<file path="src/rtl/dispatch_pkg.sv">
// Shared constants and control-state encoding for the demux dispatcher.
package dispatch_pkg;

    localparam int SEL_W     = 2;
    localparam int DEPTH_DEF = 4;

    typedef enum logic [1:0] {
        EMPTY   = 2'd0,
        PARTIAL = 2'd1,
        FULL    = 2'd2
    } state_t;

endpackage

</file>
<file path="src/rtl/dispatch_fifo.sv">
// Purpose: DEPTH-entry circular buffer with occupancy count for the dispatcher.
// Latency: write at edge N is readable at the head after edge N (registered storage).
// Backpressure: none internally; caller must never push when full or pop when empty.
module dispatch_fifo #(
    parameter  int DEPTH = 4,
    parameter  int W     = 3,
    localparam int AW    = $clog2(DEPTH),
    localparam int LW    = AW + 1
) (
    input  logic          clk,
    input  logic          rst,
    input  logic          push,
    input  logic [W-1:0]  wdata,
    input  logic          pop,
    output logic [W-1:0]  rdata,
    output logic [LW-1:0] level
);

    logic [W-1:0]  mem [DEPTH];
    logic [AW-1:0] wptr;
    logic [AW-1:0] rptr;
    logic [LW-1:0] cnt;

    // DEPTH is a power of two, so pointer overflow is the modulo wrap.
    always_ff @(posedge clk or posedge rst) begin
        if (rst) begin
            wptr <= '0;
            rptr <= '0;
            cnt  <= '0;
        end else begin
            if (push) wptr <= wptr + 1'b1;
            if (pop)  rptr <= rptr + 1'b1;
            case ({push, pop})
                2'b10:   cnt <= cnt + 1'b1;
                2'b01:   cnt <= cnt - 1'b1;
                default: cnt <= cnt;
            endcase
        end
    end

    always_ff @(posedge clk) begin
        if (push) mem[wptr] <= wdata;
    end

    assign rdata = mem[rptr];
    assign level = cnt;

endmodule

</file>
<file path="src/rtl/demux_dispatcher.sv">
// Purpose: buffers {data,dest} items and drives a 1:4 demux select/data from the head; DISPATCH_RR_EN selects round-robin sel.
// Latency: 1 cycle from push into an empty FIFO to presentation on sel/dout.
// Backpressure: in_ready drops when FULL; head held stable while out_valid & !out_ready.
module demux_dispatcher #(
    parameter  int DEPTH = dispatch_pkg::DEPTH_DEF,
    parameter  int SEL_W = dispatch_pkg::SEL_W,
    localparam int LW    = $clog2(DEPTH) + 1
) (
    input  logic             clk,
    input  logic             rst,
    input  logic             in_valid,
    output logic             in_ready,
    input  logic             in_data,
    input  logic [SEL_W-1:0] in_dest,
    output logic             out_valid,
    input  logic             out_ready,
    output logic [SEL_W-1:0] sel,
    output logic             dout,
    output logic [LW-1:0]    level
);

`ifdef DISPATCH_RR_EN
    localparam int W = 1;
`else
    localparam int W = 1 + SEL_W;
`endif

    dispatch_pkg::state_t state_q;
    dispatch_pkg::state_t state_d;

    logic             push;
    logic             pop;
    logic [W-1:0]     wdata;
    logic [W-1:0]     rdata;
    logic [SEL_W-1:0] head_sel;
    logic             head_data;
    logic [SEL_W-1:0] sel_hold;

    assign push      = in_valid & in_ready;
    assign pop       = out_valid & out_ready;
    assign head_data = rdata[0];

`ifdef DISPATCH_RR_EN
    logic [SEL_W-1:0] rr_q;
    logic             unused_dest;

    assign wdata       = in_data;
    assign head_sel    = rr_q;
    assign unused_dest = ^in_dest;

    always_ff @(posedge clk or posedge rst) begin
        if (rst)      rr_q <= '0;
        else if (pop) rr_q <= rr_q + 1'b1;
    end
`else
    assign wdata    = {in_dest, in_data};
    assign head_sel = rdata[W-1:1];
`endif

    dispatch_fifo #(
        .DEPTH (DEPTH),
        .W     (W)
    ) u_fifo (
        .clk   (clk),
        .rst   (rst),
        .push  (push),
        .wdata (wdata),
        .pop   (pop),
        .rdata (rdata),
        .level (level)
    );

    always_ff @(posedge clk or posedge rst) begin
        if (rst) state_q <= dispatch_pkg::EMPTY;
        else     state_q <= state_d;
    end

    // No push can occur in FULL, so push+pop there collapses to a pop.
    always_comb begin
        state_d = state_q;
        unique case (state_q)
            dispatch_pkg::EMPTY: begin
                if (push) state_d = (DEPTH == 1) ? dispatch_pkg::FULL : dispatch_pkg::PARTIAL;
            end
            dispatch_pkg::PARTIAL: begin
                if (push && !pop && level == LW'(DEPTH - 1))
                    state_d = dispatch_pkg::FULL;
                else if (pop && !push && level == LW'(1))
                    state_d = dispatch_pkg::EMPTY;
            end
            dispatch_pkg::FULL: begin
                if (pop) state_d = dispatch_pkg::PARTIAL;
            end
            default: state_d = dispatch_pkg::EMPTY;
        endcase
    end

    always_comb begin
        in_ready  = (state_q != dispatch_pkg::FULL);
        out_valid = (state_q != dispatch_pkg::EMPTY);
        sel       = out_valid ? head_sel : sel_hold;
        dout      = out_valid & head_data;
    end

    // Remembers the last presented select so an idle demux keeps its route.
    always_ff @(posedge clk or posedge rst) begin
        if (rst) sel_hold <= '0;
        else     sel_hold <= sel;
    end

endmodule

</file>
<file path="config.mk">
export PLATFORM = ihp-sg13g2
export DESIGN_NAME = demux_dispatcher
export DESIGN_NICKNAME = d
export VERILOG_FILES = /design/src/rtl/dispatch_pkg.sv /design/src/rtl/dispatch_fifo.sv /design/src/rtl/demux_dispatcher.sv
export SDC_FILE = /design/constraint.sdc
export NUM_CORES = 1
export LEC_CHECK = 0
export BUFFER_PORTS_ARGS = -buffer_cell sg13g2_buf_2
export CORE_UTILIZATION = 30
export DETAILED_ROUTE_END_ITERATION = 7
export GPL_ROUTABILITY_DRIVEN = 0
export HOLD_SLACK_MARGIN = 0.05
export PLACE_DENSITY_LB_ADDON = 0.15
export SLEW_MARGIN = 10
export SYNTH_ARGS = -nofsm -noshare
export SYNTH_HDL_FRONTEND = slang
export SYNTH_SLANG_ARGS = --single-unit
</file>
<file path="constraint.sdc">
create_clock -name clk -period 2.3 [get_ports clk]
set_clock_uncertainty 0.2 [all_clocks]
set_input_delay 0.46 -clock clk [delete_from_list [all_inputs] [get_ports clk]]
set_output_delay 0.46 -clock clk [all_outputs]
set_load 0.02 [all_outputs]
</file>
# Word-level counts from Yosys, hierarchy flattened
# Memories as Yosys holds them, arrays and structs flattened.
# Cells that the tools add are included.
# totals
ff_bits	11
latchBits	0
ramBits	12
rom_bits	0
inputBits	7
output_inout_bits	8
word_cells	42
mem_count	1
# classes
n_addsub	4
multipliers	0
div_mod_pow	0
n_lt_le_gt_ge	0
n_eq_ne	10
n_shift	0
mux	9
n_bitwise	3
n_reduce_logical	10
# memory_table
memory	depth	word_bits	read_ports	rd_ports_with_merged_regs	wr	line	rtl
u_fifo.mem	4	3	1	0	1	dispatch_fifo.sv:19	logic [W-1:0] mem [DEPTH];
# op_table
cell	n
$mux 2	5
$ne 2x2->1 const B	3
$pmux 2 s3	1
$pmux 3 s2	1
$add 2x1->2 const B	2
$eq 2x1->1 const B	2
$eq 2x2->1 const B	2
$logic_and 1x1->1	4
$reduce_bool 2->1	2
$add 3x1->3 const B	1
$and 1x1->1	3
$eq 3x1->1 const B	1
$eq 3x2->1 const B	1
$ne 3x3->1 const B	1
$reduce_and 3->1	1
$sub 3x1->3 const B	1
$logic_not 1->1	2
$logic_not 2->1	1
$mux 1	2

# Longest topological paths before layout
# logic_depth
word_depth	8
depth_mapped	5
depth_no_buf	4

# Hierarchy
# Synthesis repeated with hierarchy kept, for this count alone.
# unflattened
hier_cells	82
area_unflattened_um2	1952.3
# by_module_without_submodules
module	instances	cells_each	area_each_um2	seq_area_each_um2
dispatch_fifo	1	58	1533.1	930.8
demux_dispatcher	1	24	419.1	196.0

# Worst setup path before layout
# OpenSTA, ideal clock, no wires.
# synth_timing
path_type	reg2out
start	register u_fifo.rptr[0]
end	output sel[0]
arrival_ns	0.746
required_time_ns	1.640
slack_ns	0.894
path_stages_with_launch	4
n_path_buf	1
cell_sequence	dfrbpq_1 > buf_1 > mux4_1 > mux2_1
# synth_between
elab_chain_cells	2
# synth_lines
element	line	rtl
from (decl)	dispatch_fifo.sv:21	logic [AW-1:0] rptr;
from (signal assigned)	dispatch_fifo.sv:32	if (pop) rptr <= rptr + 1'b1;
$mem_v2 4x3	n/a	
$mux 2	demux_dispatcher.sv:101	sel = out_valid ? head_sel : sel_hold;
to (decl)	demux_dispatcher.sv:17	output logic [SEL_W-1:0] sel,
# Every way passes these cells.

# Final worst setup path
# layout_timing
start	register u_fifo.rptr[0]
end	output sel[1]
# The elaborated chain is that of the path after synthesis.

==> run metrics <==
status=complete, no violations; Cell Rows=21; CP startpoint kind=flop; port buffer count=14; largest family of logic cells by synthesized area=multiplexers; final instance area=between 0.002 and 0.0025 sq mm; Metal3 Usage GRT=under 10%; CTS tree=done; max-slew violation count=0; global-route Metal2 utilization=a little under a tenth; Slowest-stage cell, CP=dfrbpq_1; first-pass GRT wire length=4960 microns; Total Nets Final=roughly 130; die extent in x=roughly 120 microns; reg-to-reg endpoint=u_fifo.mem[0][2]; pin count of the biggest net entering global routing=9; worst reg-to-reg path cell count=4; CTS clk-pin slew, worst paths=50 ps; pins over their fanout limit=0; sequential area share after synthesis=~57%; most crowded layer after global routing=Metal2; RSZ-0062 raised after global routing=false; Max FO, Critical Path=5; total gr overflow=0; final hold violation count=0; mux contribution to synthesized area=between 15 and 20%; chip height=around 120 microns; initial antenna violation count=0; worst hold start=u_fifo.level[2]; post-CTS resize count=0; Leak=268.0 nW; vias per inst=about 5.7; number of global-route vias before repair=~750; post-CTS setup buffers=0; fmax=605.2 MHz; Vias=roughly 680; final WL=roughly 3100 microns; crit path DAT=between 900 and 1000 ps; post-route setup TNS=0 ps; Crit Path Category=flop to output port; Max-Cap Viols=0; GRT Overall Usage=3.549%; total CTS buffers=5; Avg Cell Area, Syn=22.54 sq um; post-synthesis compound-gate area fraction=~4.8%; diode count=0; maximum level of the CTS H-tree=2; root buf cell=buf_4; IR drop worst, VDD=0.003102 V; critical path capture point type=output port; hold crit path type=flop to flop; DP Wirelength=about 2300 microns; RR Startpoint=state_q[0]; final period utilization=roughly 72%; DP Cell Count=between 100 and 150; CTS Hold Bufs=0; initial DRC count=20; Min-Delay Endpoint=u_fifo.level[2]; hold path depth=1; relative slew slack=between 80 and 90%; Ports=15; Setup violations, final=0; worst path required time=about 1600 ps; share of cells above drive strength 1=approximately 19%; R2R setup slack=1070 ps; DRT Pass-1 Iters=4; Filler cells=~430; wire length per cell=between 20 and 30 microns; XOR/XNOR Fraction of Synth Area=between 5 and 6%; clock buffer depth=2; worst slew pin tran=about 280 ps; fin crit period=approximately 1700 ps; crit path cell chain=mux4_1, mux2_1, buf_2; prevailing post-synth register cell=dfrbpq_1; Well-Tap Cells=0; post-synthesis simple-gate area fraction=10.43%; Finished Core Util=about a third; Ys Warns=1; Die ar.=between 0.01 and 0.015 sq mm; Distinct cells, synth=24; Syn-to-layout area delta=13.17%; Starting Density=a little under a third; CTS sink cnt=23; placed cell area=about 0.0022 sq mm; post-route ant nets=0; Non-Filler Instances=~120; Post-Synthesis Cells=just under 90; number of remaining DRC errors=0; clock latency on the worst-skew pair=190 ps; Metal4 Use GR=0%; CP max stage delay=between 200 and 300 ps; PD cells=701.3 mW/mm^2; Yosys reg bits=23; Mapped Area=0.001983 sq mm; Core Region=approximately 0.0064 sq mm
## state kept, by name, indices dropped and copies added (netlist names)
| register | count |
|---|---|
| u_fifo.mem | 12 |
| u_fifo.level | 3 |
| sel_hold | 2 |
| state_q | 2 |
| u_fifo.rptr | 2 |
| u_fifo.wptr | 2 |
## layout make-up
cell class / count / area [sq um] / area share, %
clock inverters: 1 / 5.443 / 0.2425
multi-input cells: 55 / 771.1 / 34.36
inverters: 6 / 32.66 / 1.455
clock buffers: 5 / 72.58 / 3.234
tie cells: 12 / 87.09 / 3.880
repair buffers: 17 / 148.8 / 6.629
flip-flops and latches: 23 / 1127 / 50.20
## power by group
group	total, W	internal, W	switching [W]
clock	0.000172	0.0000816	0.0000899
sequential	0.000932	0.000817	0.000115
combinational	0.000471	0.000283	0.000188
## critical path, delay by kind of cell (launching register included)
kind     cells  cell delay [ps]
flops        1              290
mux          2              400
buf+inv      1              100
## worst max-delay path by stage
stage,from,endpoint,slack (ps),depth (start not counted)
after floorplan,u_fifo.rptr[0],sel[0],890,3
after global placement,u_fifo.rptr[0],sel[1],880,3
after detailed placement,u_fifo.rptr[0],sel[1],860,3
after CTS,u_fifo.rptr[0],sel[1],630,3
after global routing,u_fifo.rptr[0],sel[1],570,3
final,u_fifo.rptr[0],sel[1],650,3
## layout by cell type, fill, tap and decap left out
cell type	Yosys	final
nor2b_1	1	1
mux2_1	14	14
and2_1	3	3
nor3_1	1	1
a22oi_1	2	2
xor2_1	1	1
nand4_1	4	4
xnor2_1	6	6
or2_2	2	2
buf_4	1	5
tiehi	1	12
mux4_1	3	3
nand3_1	3	3
dfrbpq_1	23	23
nor3_2	1	1
nand2_1	2	2
inv_1	6	7
nand2b_2	1	1
a21oi_1	3	3
o21ai_1	5	5
nand2b_1	1	1
nor2_1	2	2
buf_1	1	3
buf_2	0	14
## routing by layer
| layer | wire length (microns) | part of all wire, % | vias to the layer above |
|---|---|---|---|
| Metal1 | - | - | 381 |
| Metal2 | 1747 | 57 | 295 |
| Metal3 | 1324 | 43 | 2 |
| Metal4 | 6 | 0.19 | 0 |
| Metal5 | 0 | 0 | - |
## synth_stat cells, drive strengths merged, types with 3 or more instances
cell,n,share of area [%]
mux2,14,13
and2,3,1.4
buf,3,2.3
a21oi,3,1.4
nand3,3,1.4
inv,6,1.6
xnor2,6,4.4
dfrbpq,23,57
o21ai,5,2.3
mux4,3,5.8
nand4,4,2.2
## kinds of logic (layout without fill, tap and decap cells)
| kind of cell | after synthesis | after routing |
|---|---|---|
| other | 1 | 12 |
| flip-flops | 23 | 23 |
| AND/OR/NAND/NOR | 21 | 21 |
| multiplexers | 17 | 17 |
| buffers and inverters | 9 | 29 |
| AO/OA/AOI/OAI | 10 | 10 |
| XOR/XNOR | 7 | 7 |
## metrics by stage
stage / hold WS (ps) / total power, W / setup slack, ps
after global placement: 82.40 / 0.001418 / 878.7
after floorplan: 98.59 / 0.001279 / 894.5
after global routing: 126.2 / 0.001673 / 568.0
after CTS: 104.1 / 0.001599 / 628.9
final: 100.2 / 0.001574 / 647.8
after detailed placement: 87.63 / 0.001423 / 857.0
(Power assumes the default switching activity.)
